### src/rtl/branch_pc_sequencer.sv
// SPARC V8 PC/nPC sequencer: delayed control transfer, delay-slot annulment, JMPL and trap redirects.
// Optional BRANCH_STATS_EN adds taken/annul event counters.
module branch_pc_sequencer #(
  parameter logic [31:0] RESET_PC  = 32'h0000_0000,
  parameter logic [31:0] RESET_NPC = 32'h0000_0004
) (
  input  logic        Clk,
  input  logic        RESET,
  input  logic        advance,
  input  logic        is_bicc,
  input  logic        annul_bit,
  input  logic        cond,
  input  logic        ba,
  input  logic        bn,
  input  logic [21:0] disp22,
  input  logic        jmpl_req,
  input  logic [31:0] jmpl_target,
  input  logic        trap_req,
  input  logic [31:0] trap_vec,
  output logic [31:0] pc,
  output logic [31:0] npc,
  output logic        annul_slot,
`ifdef BRANCH_STATS_EN
  output logic [31:0] taken_cnt,
  output logic [31:0] annul_cnt,
`endif
  output logic        align_err
);

  typedef enum logic {RUN = 1'b0, ANNUL = 1'b1} state_t;

  state_t      state_q, state_d;
  logic [31:0] pc_q, pc_d, npc_q, npc_d;
  logic        align_q, align_d;
  logic [31:0] br_tgt;
  logic        taken, misalign;

  // ba=bn=1 is illegal; ba dominates so it reads as branch-always
  assign taken    = ba | (cond & ~bn);
  assign br_tgt   = pc_q + {{8{disp22[21]}}, disp22, 2'b00};
  assign misalign = |jmpl_target[1:0];

  always_ff @(posedge Clk) begin
    if (RESET) state_q <= RUN;
    else       state_q <= state_d;
  end

  always_comb begin
    state_d = state_q;
    if (advance) begin
      if (trap_req || state_q == ANNUL || jmpl_req) state_d = RUN;
      else if (is_bicc && annul_bit && (!taken || ba)) state_d = ANNUL;
      else state_d = RUN;
    end
  end

  always_comb begin
    annul_slot = (state_q == ANNUL);
  end

  // align_err defaults low so the pulse self-clears on the next edge
  always_comb begin
    pc_d    = pc_q;
    npc_d   = npc_q;
    align_d = 1'b0;
    if (advance) begin
      if (trap_req) begin
        pc_d  = trap_vec;
        npc_d = trap_vec + 32'd4;
      end else if (state_q == ANNUL) begin
        pc_d  = npc_q;
        npc_d = npc_q + 32'd4;
      end else if (jmpl_req) begin
        if (misalign) align_d = 1'b1;
        else begin
          pc_d  = npc_q;
          npc_d = jmpl_target;
        end
      end else if (is_bicc) begin
        pc_d  = npc_q;
        npc_d = taken ? br_tgt : npc_q + 32'd4;
      end else begin
        pc_d  = npc_q;
        npc_d = npc_q + 32'd4;
      end
    end
  end

  always_ff @(posedge Clk) begin
    if (RESET) begin
      pc_q    <= RESET_PC;
      npc_q   <= RESET_NPC;
      align_q <= 1'b0;
    end else begin
      pc_q    <= pc_d;
      npc_q   <= npc_d;
      align_q <= align_d;
    end
  end

  assign pc        = pc_q;
  assign npc       = npc_q;
  assign align_err = align_q;

`ifdef BRANCH_STATS_EN
  logic [31:0] taken_cnt_q, annul_cnt_q;
  logic        ev_taken, ev_annul;

  assign ev_taken = advance && !trap_req && state_q == RUN && !jmpl_req && is_bicc && taken;
  assign ev_annul = advance && !trap_req && state_q == ANNUL;

  always_ff @(posedge Clk) begin
    if (RESET) begin
      taken_cnt_q <= '0;
      annul_cnt_q <= '0;
    end else begin
      if (ev_taken) taken_cnt_q <= taken_cnt_q + 32'd1;
      if (ev_annul) annul_cnt_q <= annul_cnt_q + 32'd1;
    end
  end

  assign taken_cnt = taken_cnt_q;
  assign annul_cnt = annul_cnt_q;
`endif

endmodule

### config.mk
export PLATFORM = ihp-sg13g2
export DESIGN_NAME = branch_pc_sequencer
export DESIGN_NICKNAME = d
export VERILOG_FILES = /design/src/rtl/branch_pc_sequencer.sv
export SDC_FILE = /design/constraint.sdc
export NUM_CORES = 1
export LEC_CHECK = 0
export BUFFER_PORTS_ARGS = -buffer_cell sg13g2_buf_1
export CORE_UTILIZATION = 50
export DETAILED_ROUTE_END_ITERATION = 10
export PLACE_DENSITY = 0.74
export REMOVE_ABC_BUFFERS = 1
export SETUP_SLACK_MARGIN = 0.3
export SYNTH_ARGS = -nofsm -noshare
export SYNTH_HDL_FRONTEND = slang
export SYNTH_SLANG_ARGS = --single-unit
### constraint.sdc
create_clock -name Clk -period 2.05 [get_ports Clk]
set_input_delay 0.3075 -clock Clk [delete_from_list [all_inputs] [get_ports Clk]]
set_output_delay 0.3075 -clock Clk [all_outputs]
set_load 0.005 [all_outputs]
-- After elaboration in Yosys (flattened, before gate mapping)
Cells that the tools add are included.
- bits in registers: 66
- add/subtract/negate cells: 3
- reductions and logical operators: 9
- muxes and demuxes: 13
- bitwise gates (word level): 5
- equal/unequal tests: 1
- operators by type and width (cell ; count):
    $mux W32 ; 10
    $add A32 B3 Y32 const B ; 2
    $add A32 B32 Y32 ; 1
    $reduce_or A5 Y1 ; 1
    $ne A4 B4 Y1 const B ; 1
    $logic_or A1 B1 Y1 ; 3
    $mux W1 ; 3
    $not A1 Y1 ; 3
    $logic_and A1 B1 Y1 ; 2
    $reduce_and A2 Y1 ; 1
    $reduce_or A2 Y1 ; 1
    $and A1 B1 Y1 ; 1
    $logic_not A1 Y1 ; 1
    $or A1 B1 Y1 ; 1

-- Logic depth before layout (Yosys ltp)
Gate-level depths: netlist of the first run.
- depth in word-level cells: 8
- mapped depth: 15
- gate-level depth less buffers: 11

-- Least setup slack after synthesis of the first run
OpenSTA, ideal clock, no wires.
- path kind: input to register
- start point: in trap_vec[2]
- end point: reg npc_q[26], in the netlist npc[26]
- setup slack: 45 ps
- arrival: 1881 ps
- stages: 14
- buffers on the path: 3
- setup time: 124 ps
- cell sequence: and3_1 > buf_8 > nand4_1 > nor4_2 > and2_1 > buf_8 > and4_1 > buf_4 > nor2b_2 > xor2_1 > a22oi_1 > o21ai_1 > nor3_1 > nor3_2
- longest elaborated chain between the ends: 2
- RTL lines (item ; line ; RTL):
    start: declaration ; 19 ; input logic [31:0] trap_vec,
    $add A32 B3 Y32 ; 69 ; npc_d = trap_vec + 32'd4;
    $mux W32 ; 67 ; if (trap_req) begin
    end signal: assignment ; 96 ; npc_q <= npc_d;
    end: declaration ; 33 ; logic [31:0] pc_q, pc_d, npc_q, npc_d;
No other way between the ends.
A chain may end at the register's enable or synchronous reset.

-- Worst setup path after layout of the first run
- start point: reg pc_q[4], in the netlist pc[4]
- end point: reg npc_q[11], in the netlist npc[11]
- longest elaborated chain between the ends: 6
- RTL lines (item ; line ; RTL):
    start: declaration ; 33 ;
    start signal: assignment ; 95 ; pc_q <= pc_d;
    $add A32 B32 Y32 ; 40 ; assign br_tgt = pc_q + {{8{disp22[21]}}, disp22, 2'b00};
    $mux W32 ; 81 ; npc_d = taken ? br_tgt : npc_q + 32'd4;
    $mux W32 ; 79 ; end else if (is_bicc) begin
    $mux W32 ; 73 ; end else if (jmpl_req) begin
    $mux W32 ; 70 ; end else if (state_q == ANNUL) begin
    $mux W32 ; 67 ;
No other way between the ends.

==> flow_summary_export.csv, run 1 <==
group,metric,value,unit
timing,setup_violations,0,
power_and_ir_drop,power.total,4.56,mW
timing,fmax,499,MHz
detailed_routing,dr.first_iter.drc_count,562,
finish,n_antenna_cell,0,
detailed_routing,wire_per_inst,25.8,um
timing,min_period,2.00,ns
global_route,grt_pass1_vias,7621,
worst_hold_path,worstHoldPathType,"in -> reg",
die,start_util,51.4,%
timing,slew_violations,0,
detailed_routing,first_pass_iters,5,
setup_path,r2r-start,"pc[4]",
detailed_routing,vias,7890,
timing,tightest_slew,0.373,ns
synth,synth_area,12000,um2
synth,ys_seq_elements,66,
setup_path,r2r_cells,19,
timing,hold_viol,0,
finish,final_cell_mix,"buf_1, nor2_1, o21ai_1, nand2_1, a21oi_1",
cts,tritoncts,"done",
global_route,grt_max_degree,17,
die,die_y,190,um
power_and_ir_drop,clkPwrFrac,37.3,%
place,post-dp-hpwl,27600,um
cts,cts.clk_slew.worst_paths,0.03,ns
detailed_routing,drc_errors,0,
power_and_ir_drop,switching_share,24.6,%
status,outcome,"finished, violations left",
cts,worstSkewPairLatency,0.30,ns
flow_run,maxCapViolCount,0,
finish,final_common_cell,"buf_1",
setup_path,crit_path_end_kind,"flip-flop",
timing,maxSlewHeadroom,85.1,%
cts,cts_sinks,66,
timing,rsz0062_at_grt,"true",
power_and_ir_drop,internal_power,3.44,mW
detailed_routing,dr_wl_metal4,2090,um
finish,postLayoutCellArea,15400,um2
power_and_ir_drop,seqPwrFrac,42.4,%
global_route,grt_use_total,12.6,%
place,io_buffer_count,161,
synth,synth_cell_types,32,
synth,netlist_top_cells_area,"dfrbpq_1, nor2_1, xnor2_1, o21ai_1, a21oi_1",
detailed_routing,metal2_length,16500,um
global_route,overflow,0,
setup_path,cp.arrival,2.17,ns
die,rows,40,
setup_path,cp.required,2.21,ns
finish,layout-drive-gt1-share,6.09,%
die,pin_count,162,
synth,syn_inst,967,
cts,clk_path_buf_depth,2,
synth,yosysWarnings,1,
cts,htree_levels,4,
die,core,23400,um2
place,place_congestion,0.547,
place,placed_area,14100,um2
timing,drv_fanout,1,
detailed_routing,wl_metal3,15700,um
power_and_ir_drop,p_switching,1.12,mW
global_route,grt_pass1_wl,51700,um
synth,ys_seq_area_share,26.9,%
worst_hold_path,whs_path_depth,2,
finish,final_util,66.0,%
setup_path,r2r_slack,0.05,ns
timing,clock_skew,0.00430,ns
detailed_routing,finalWirelength,34400,um
detailed_routing,via_per_inst,5.93,
worst_hold_path,min-delay-start,"RESET",
power_and_ir_drop,comb_power_share,20.4,%
worst_hold_path,holdPathEnd,"pc[2]",
timing,fin_crit_sh,97.7,%
cts,cts_root_buffer,"buf_8",
synth,yosys.area.top_type,"dfrbpq_1",
finish,fin_nets,1414,
global_route,antenna_found_initial,0,
finish,syn2layout_area_growth,28.4,%
die,tap-cell-count,0,
setup_path,critPathKind,"reg -> reg",
power_and_ir_drop,powerDensity,295,nW/um2
detailed_routing,route.antenna.remaining_nets,0,
synth,synth_top_area_share,26.9,%
setup_path,startpoint_type,"flip-flop",
power_and_ir_drop,leakage,558,nW
cts,numCtsBuffers,17,
status,violations,"fanout limit",
power_and_ir_drop,irDropWorstVdd,11200,uV
setup_path,crit_fanout,7,
synth,syn_avg_cell_area,12.4,um2
die,die_area,36100,um2
setup_path,reg2reg_to,"npc[11]",
die,die_w,190,um
-- cells in the mapped netlist --
master and number:
buf_8 4, dfrbpq_1 66, nor4_2 3, nand4_1 13
buf_2 15, buf_1 67, a21oi_1 81, tiehi 1
nor2_1 157, and3_1 14, inv_1 34, nor3_1 47
xor2_1 37, nor2_2 1, a22oi_1 32, nand2_1 75
nor2b_2 1, o21ai_1 87, a21o_1 15, buf_4 4
and2_1 24, and4_1 3, nand2b_1 8, xnor2_1 62
or2_1 13, nor4_1 5, nor2b_1 12, nand3_1 30
mux2_1 24, nor3_2 3, a221oi_1 26, or4_1 3
-- per-stage QoR --
| step | setup TNS (ns) | hold slack (ns) | cells | setup WS (ns) |
|---|---|---|---|---|
| after floorplan | -6.16 | 0.300 | 942 | -0.420 |
| after global placement | -0.332 | 0.313 | 1266 | -0.108 |
| after detailed placement | -0.826 | 0.312 | 1266 | -0.206 |
| after CTS | 0 | 0.242 | 1325 | 0.0823 |
| after global routing | -0.515 | 0.243 | 1330 | -0.0724 |
| final | 0 | 0.263 | 1330 | 0.0470 |
-- cell families (layout without fill, tap and decap cells) --
kind of cell | count (synthesis) | count (layout) | synth area share [%]
and+or+nand+nor | 412 | 412 | 29.1
AOI/OAI and AO/OA | 241 | 241 | 20.3
other | 1 | 66 | 0.0604
muxes | 24 | 24 | 3.63
DFF | 66 | 66 | 26.9
xor gates and xnor gates | 99 | 99 | 12.0
buffers and inverters | 124 | 422 | 7.99
-- worst max-delay path: stages, from the launching register on --
cell	delay, ns
dfrbpq_1	0.23
nor2_1	0.13
nor4_2	0.06
a221oi_1	0.21
buf_1	0.12
buf_1	0.07
buf_1	0.06
buf_1	0.06
buf_1	0.07
buf_1	0.07
buf_1	0.07
buf_1	0.06
buf_2	0.08
nor2b_2	0.05
a21oi_2	0.07
xnor2_1	0.09
a22oi_1	0.06
o21ai_1	0.14
nor2_1	0.06
nor3_1	0.10
-- power by group through the flow --
stage	Combinational (mW)	Sequential, mW	Clock (mW)
2_1_floorplan	0.464	1.94	0
3_3_place_gp	0.842	1.94	0
3_5_place_dp	0.850	1.94	0
4_1_cts	0.887	1.93	1.72
5_1_grt	1.02	1.94	1.78
6_report	0.928	1.93	1.70
-- repair_timing --
item                       CTS  global route
gates cloned                 0             0
hold buffers                 0             0
gates resized for setup     13            31
setup endpoints to repair   16            23
setup buffers               28             5
pin swaps                   27            48
-- flip-flops by register name, summed over array words and instances (netlist names) --
register	cells
annul_slot	1
align_err	1
npc	32
pc	32
-- worst max path at each step --
stage,endpoint,cells after the start,slack (ns),start
final,npc[11],19,0.05,pc[4]
after global placement,npc[31],13,-0.11,disp22[1]
after detailed placement,npc[31],13,-0.21,disp22[1]
after floorplan,npc[19],10,-0.42,jmpl_req
after global routing,npc[17],16,-0.07,pc[3]
after CTS,npc[28],13,0.08,pc[3]
-- per-layer routing --
| metal | GRT usage (%) | share of wire [%] | vias to the layer above |
|---|---|---|---|
| Metal5 | 0 | 0.11 | - |
| Metal4 | 0.185 | 6.1 | 4 |
| Metal3 | 20.5 | 46 | 332 |
| Metal2 | 30.7 | 48 | 3535 |
| Metal1 | - | - | 4019 |
-- cell type report --
cell class / count / area (um2)
Inverter: 34 / 185
Timing Repair Buffer: 357 / 2740
Fill cell: 1323 / 7950
Clock inverter: 14 / 76.2
Sequential cell: 66 / 3240
Tie cell: 66 / 479
Clock buffer: 17 / 749
Multi-Input combinational cell: 776 / 7950
Power figures use the tool's default switching activity.
==> inputs of run 2 (changes only) <==
--- a/config.mk
+++ b/config.mk
@@ -8,7 +8,7 @@
 export BUFFER_PORTS_ARGS = -buffer_cell sg13g2_buf_1
 export CORE_UTILIZATION = 50
 export DETAILED_ROUTE_END_ITERATION = 10
-export PLACE_DENSITY = 0.74
+export PLACE_DENSITY = 0.71
 export REMOVE_ABC_BUFFERS = 1
 export SETUP_SLACK_MARGIN = 0.3
 export SYNTH_ARGS = -nofsm -noshare
==> constraint.sdc (replaced) <==
create_clock -name Clk -period 1.97 [get_ports Clk]
set_input_delay 0.2955 -clock Clk [delete_from_list [all_inputs] [get_ports Clk]]
set_output_delay 0.2955 -clock Clk [all_outputs]
set_load 0.005 [all_outputs]
==> run 2 against run 1 <==
The run ends with fanout limit, setup timing unresolved. Cell area grew 1.8%. Total power grew 4.9%. Via count up 3.0%. Hold slack got worse by 0.0071 ns. Combinational power rose by 7.3%. Setup slack got worse by 0.095 ns. Critical path depth increased by 1. Global-route usage rose by 0.23 points. Non-clock buffer count increased by 47. Critical path type unchanged. Largest power group unchanged. Highest routed layer unchanged.
==> flow_summary_export.csv, run 2 (synthesis gave the netlist of run 1 again) <==
group,metric,value,unit
global_route,use_metal4,0.457,%
detailed_routing,via_per_inst,5.90,
place,place_congestion,0.562,
setup_path,startpoint_type,"flip-flop",
place,post-dp-hpwl,28000,um
finish,seq_area,3240,um2
finish,multi_input_area,7930,um2
power_and_ir_drop,powerDensity,304,nW/um2
timing,timing.hold.ws,0.256,ns
global_route,antenna_found_initial,0,
power_and_ir_drop,power.total,4.78,mW
global_route,grt_pass1_vias,8056,
setup_path,crit_end,"npc[10]",
global_route,overflow,0,
detailed_routing,drc_errors,0,
timing,fmax,496,MHz
setup_path,critPathKind,"reg -> reg",
cts,tritoncts,"done",
cts,postCtsHoldBufs,0,
status,outcome,"finished, violations left",
timing,setup_ws,-0.0479,ns
finish,fin_cells,1377,
cts,numCtsBuffers,17,
detailed_routing,vias,8125,
global_route,grt_util_metal3,20.9,%
cts,cts_sinks,66,
timing,setup_violations,5,
die,core,23400,um2
setup_path,startpoint,"pc[3]",
die,die_area,36100,um2
place,io_buffer_count,161,
setup_path,crit_fanout,3,
timing,drv_fanout,1,
global_route,grt.busiest_layer,"Metal2",
setup_path,cp.required,2.14,ns
cts,clk_path_buf_depth,2,
flow_run,maxCapViolCount,0,
detailed_routing,first_pass_iters,4,
global_route,grt_use_total,12.8,%
die,rows,40,
setup_path,r2r-start,"pc[3]",
worst_hold_path,worstHoldPathType,"in -> reg",
die,die_y,190,um
die,start_util,51.4,%
place,dp_slack,-0.261,ns
finish,final_cell_mix,"buf_1, nor2_1, o21ai_1, a21oi_1, nand2_1",
cts,worstSkewPairLatency,0.30,ns
detailed_routing,finalWirelength,35100,um
die,pin_count,162,
setup_path,r2r_cells,20,
setup_path,crit_path_end_kind,"flip-flop",
timing,clock_skew,0.00463,ns
global_route,grt_max_degree,17,
timing,slew_violations,0,
finish,fin_nets,1461,
global_route,grt_pass1_wl,53000,um
setup_path,reg2reg_to,"npc[10]",
status,violations,"fanout limit, setup timing",
timing,min_period,2.02,ns
detailed_routing,wire_per_inst,25.5,um
global_route,gr-usage-metal2,31.1,%
die,tap-cell-count,0,
place,dp.cells,1308,
timing,setup_tns,-0.147,ns
setup_path,cp.arrival,2.19,ns
detailed_routing,route.antenna.remaining_nets,0,
power_and_ir_drop,irDropWorstVdd,5270,uV
timing,hold_viol,0,
finish,postLayoutCellArea,15700,um2
power_and_ir_drop,leakage,542,nW
place,placed_area,14400,um2
cts,cts.clk_slew.worst_paths,0.03,ns
timing,tightest_slew,0.438,ns
finish,n_antenna_cell,0,
finish,fill_cells,1316,
detailed_routing,dr.first_iter.drc_count,593,
finish,final_common_cell,"buf_1",
cts,cts_root_buffer,"buf_8",
finish,syn2layout_area_growth,30.7,%
die,die_w,190,um
timing,fin_crit_sh,102,%
setup_path,r2r_slack,-0.05,ns
finish,final_util,67.2,%
finish,layout-drive-gt1-share,5.88,%
timing,rsz0062_at_grt,"true",
cts,htree_levels,4,
timing,maxSlewHeadroom,82.5,%
==> run 2: metal layers <==
layer / vias to the layer above / wire length (um)
Metal1: 4112 / -
Metal2: 3692 / 17100
Metal3: 312 / 16000
Metal4: 9 / 1940
Metal5: - / 70
==> run 2: power by group <==
part           internal (mW)  total [mW]  switching, mW
clock network           1.24        1.78          0.543
logic                  0.422       0.996          0.574
registers               1.93        2.00         0.0734
==> run 2: timing repair <==
action                     4_1_cts  5_1_grt
resized for setup               17       20
gates cloned                     0        0
setup buffers                   18       20
setup endpoints to repair       19       21
pin swaps                       33       26
==> run 2: worst min-delay path by stage <==
stage	startpoint	endpoint	slack [ns]	cells past startpoint
5_1_grt	jmpl_target[19]	npc[19]	0.24	3
3_5_place_dp	npc[0]	npc[0]	0.31	2
2_1_floorplan	npc[0]	npc[0]	0.30	2
3_3_place_gp	npc[0]	npc[0]	0.32	2
6_report	jmpl_target[19]	npc[19]	0.26	3
4_1_cts	jmpl_target[19]	npc[19]	0.22	3
==> run 2: layout make-up <==
class,count,area share (%)
clock buffers,17,4.77
clock inverters,14,0.485
inverters,34,1.18
multi-input cells,776,50.5
flip-flops and latches,66,20.6
tie cells,66,3.05
repair buffers,404,19.4
==> run 2: worst max-delay path, stage by stage (launching register included) <==
cell and delay, ns:
dfrbpq_2 0.19, a22oi_1 0.10, o21ai_1 0.13, a221oi_1 0.17, buf_2 0.12, buf_1 0.06, buf_1 0.06, buf_1 0.07
buf_1 0.07, buf_1 0.07, buf_1 0.08, buf_1 0.08, buf_1 0.06, buf_1 0.07, nor2b_2 0.04, xnor2_1 0.09
a22oi_1 0.09, o21ai_1 0.08, o21ai_1 0.11, nand2_1 0.08, a21oi_1 0.08
==> inputs of run 3 (changes only) <==
--- a/config.mk
+++ b/config.mk
@@ -6,9 +6,9 @@
 export NUM_CORES = 1
 export LEC_CHECK = 0
 export BUFFER_PORTS_ARGS = -buffer_cell sg13g2_buf_1
-export CORE_UTILIZATION = 50
+export CORE_UTILIZATION = 35
 export DETAILED_ROUTE_END_ITERATION = 10
-export PLACE_DENSITY = 0.71
+export PLACE_DENSITY = 0.52
 export REMOVE_ABC_BUFFERS = 1
 export SETUP_SLACK_MARGIN = 0.3
 export SYNTH_ARGS = -nofsm -noshare
==> run 3 against run 2 <==
The run still ends with fanout limit, setup timing unresolved. Hold slack got worse by 0.0021 ns. Count of clock-buffer cells in the layout did not move. Utilization fell by 20 points. Non-clock buffer count did not move. Register-to-register slack got worse by 0.03 ns. Die area rose by 34%. Combinational power barely moved. Clock power barely moved. Global-route usage fell by 2.5 points. First-iteration DRC count fell by 36%. Wire length rose by 7.3%. Highest routed layer is now Metal4.
==> flow_summary_export.csv, run 3 (synthesis gave the netlist of run 1 again) <==
group,metric,value,unit
place,dp_slack,-0.266,ns
die,die_y,220,um
cts,clk_path_buf_depth,2,
setup_path,r2r_slack,-0.08,ns
setup_path,r2r-start,"pc[3]",
detailed_routing,metal2_length,18600,um
cts,cts.clk_slew.worst_paths,0.03,ns
finish,syn2layout_area_growth,31.0,%
finish,postLayoutCellArea,15700,um2
die,rows,48,
die,core,33500,um2
setup_path,cpMaxStageDelayCell,"dfrbpq_2",
setup_path,r2r_cells,13,
detailed_routing,first_pass_iters,5,
die,die_w,220,um
place,placed_area,14600,um2
detailed_routing,wl_metal3,17900,um
power_and_ir_drop,powerDensity,305,nW/um2
setup_path,cp.required,2.13,ns
setup_path,crit_path_end_kind,"flip-flop",
finish,fin_nets,1461,
worst_hold_path,worstHoldPathType,"in -> reg",
place,io_buffer_count,161,
detailed_routing,finalWirelength,37600,um
cts,cts_sinks,66,
timing,fmax,489,MHz
die,tap-cell-count,0,
setup_path,cp.arrival,2.21,ns
global_route,grt_max_degree,17,
timing,fin_crit_sh,104,%
power_and_ir_drop,irDropWorstVdd,5590,uV
place,place_congestion,0.545,
timing,setup_violations,4,
die,pin_count,162,
timing,setup_ws,-0.0761,ns
die,die_area,48500,um2
global_route,grt_pass1_vias,8116,
global_route,grt_use_total,10.3,%
setup_path,reg2reg_to,"npc[24]",
detailed_routing,vias,7753,
setup_path,crit_chain,"a22oi_1 -> o21ai_1 -> a221oi_1 -> buf_2 -> a21o_1 -> and3_2 -> o21ai_1 -> buf_2 -> o21ai_1 -> nand3_1 -> and3_1 -> or4_1 -> a221oi_1",
flow_run,maxCapViolCount,0,
global_route,grt_pass1_wl,56200,um
global_route,overflow,0,
setup_path,startpoint_type,"flip-flop",
timing,rsz0062_at_grt,"true",
detailed_routing,via_per_inst,5.63,
timing,maxSlewHeadroom,83.6,%
timing,tightest_slew,0.412,ns
timing,hold_viol,0,
finish,final_common_cell,"buf_1",
finish,n_antenna_cell,0,
cts,numCtsBuffers,17,
timing,drv_fanout,1,
power_and_ir_drop,leakage,1150,nW
finish,final_util,46.9,%
setup_path,startpoint,"pc[3]",
detailed_routing,route.antenna.remaining_nets,0,
cts,tritoncts,"done",
cts,postCtsHoldBufs,0,
detailed_routing,wire_per_inst,27.3,um
detailed_routing,dr_wl_metal4,1040,um
status,violations,"fanout limit, setup timing",
timing,min_period,2.05,ns
global_route,antenna_found_initial,0,
setup_path,critPathKind,"reg -> reg",
detailed_routing,drc_errors,0,
timing,clock_skew,0.00412,ns
cts,worstSkewPairLatency,0.30,ns
finish,final_cell_mix,"buf_1, nor2_1, o21ai_1, nand2_1, a21oi_1",
setup_path,crit_end,"npc[24]",
setup_path,worst_path_most_repeated_cell,"o21ai_1",
setup_path,crit_fanout,5,
finish,layout-drive-gt1-share,5.88,%
place,post-dp-hpwl,31200,um
cts,htree_levels,4,
die,start_util,35.8,%
detailed_routing,dr.first_iter.drc_count,382,
status,outcome,"finished, violations left",
setup_path,slowest_delay,0.19,ns
cts,cts_root_buffer,"buf_8",
timing,slew_violations,0,
==> run 3: metrics by stage <==
stage / setup TNS (ns) / std cells / total power, mW / hold slack, ns
after CTS: -0.0518 / 1371 / 4.80 / 0.228
after global placement: -1.20 / 1323 / 2.97 / 0.317
after detailed placement: -1.93 / 1323 / 2.97 / 0.324
after floorplan: -10.10 / 942 / 2.50 / 0.300
final: -0.143 / 1377 / 4.79 / 0.253
after global routing: -2.14 / 1377 / 5.01 / 0.238
==> run 3: layout make-up <==
type / instances / area (um2)
clock buffers: 17 / 749
fillers: 2223 / 17800
flip-flops and latches: 66 / 3240
inverters: 34 / 185
multi-input cells: 776 / 7960
repair buffers: 404 / 3050
clock inverters: 14 / 76.2
tie cells: 66 / 479
==> run 3: how the worst min path moves through the flow <==
stage | start | end | slack (ns) | cells past startpoint
finish | jmpl_target[19] | npc[19] | 0.25 | 3
global route | jmpl_target[19] | npc[19] | 0.24 | 3
CTS | jmpl_target[19] | npc[19] | 0.23 | 3
detailed placement | npc[0] | npc[0] | 0.32 | 2
global placement | npc[1] | npc[1] | 0.32 | 2
floorplan | npc[0] | npc[0] | 0.30 | 2
==> run 3: report_power, final <==
part / internal (mW) / switching, mW
clock network: 1.24 / 0.548
registers: 1.93 / 0.0629
logic: 0.425 / 0.592
==> run 3: repair_timing <==
action	in CTS	in global routing
setup endpoints to repair	20	27
gates cloned	0	0
setup buffers	17	6
pin swaps	42	44
gates resized for setup	19	20
==> run 3: worst max-delay path: cells and delay by family (launching register included) <==
family / cells / cell delay, ns
DFF: 1 / 0.19
AOI/OAI and AO/OA: 7 / 0.89
buffers and inverters: 2 / 0.24
and+or+nand+nor: 4 / 0.61
==> run 3: metal layers <==
layer | global-route usage [%] | part of all wire, % | vias up
Metal2 | 24.0 | 50 | 3488
Metal4 | 0.218 | 2.8 | 0
Metal5 | 0 | 0 | -
Metal1 | - | - | 4109
Metal3 | 17.6 | 48 | 156
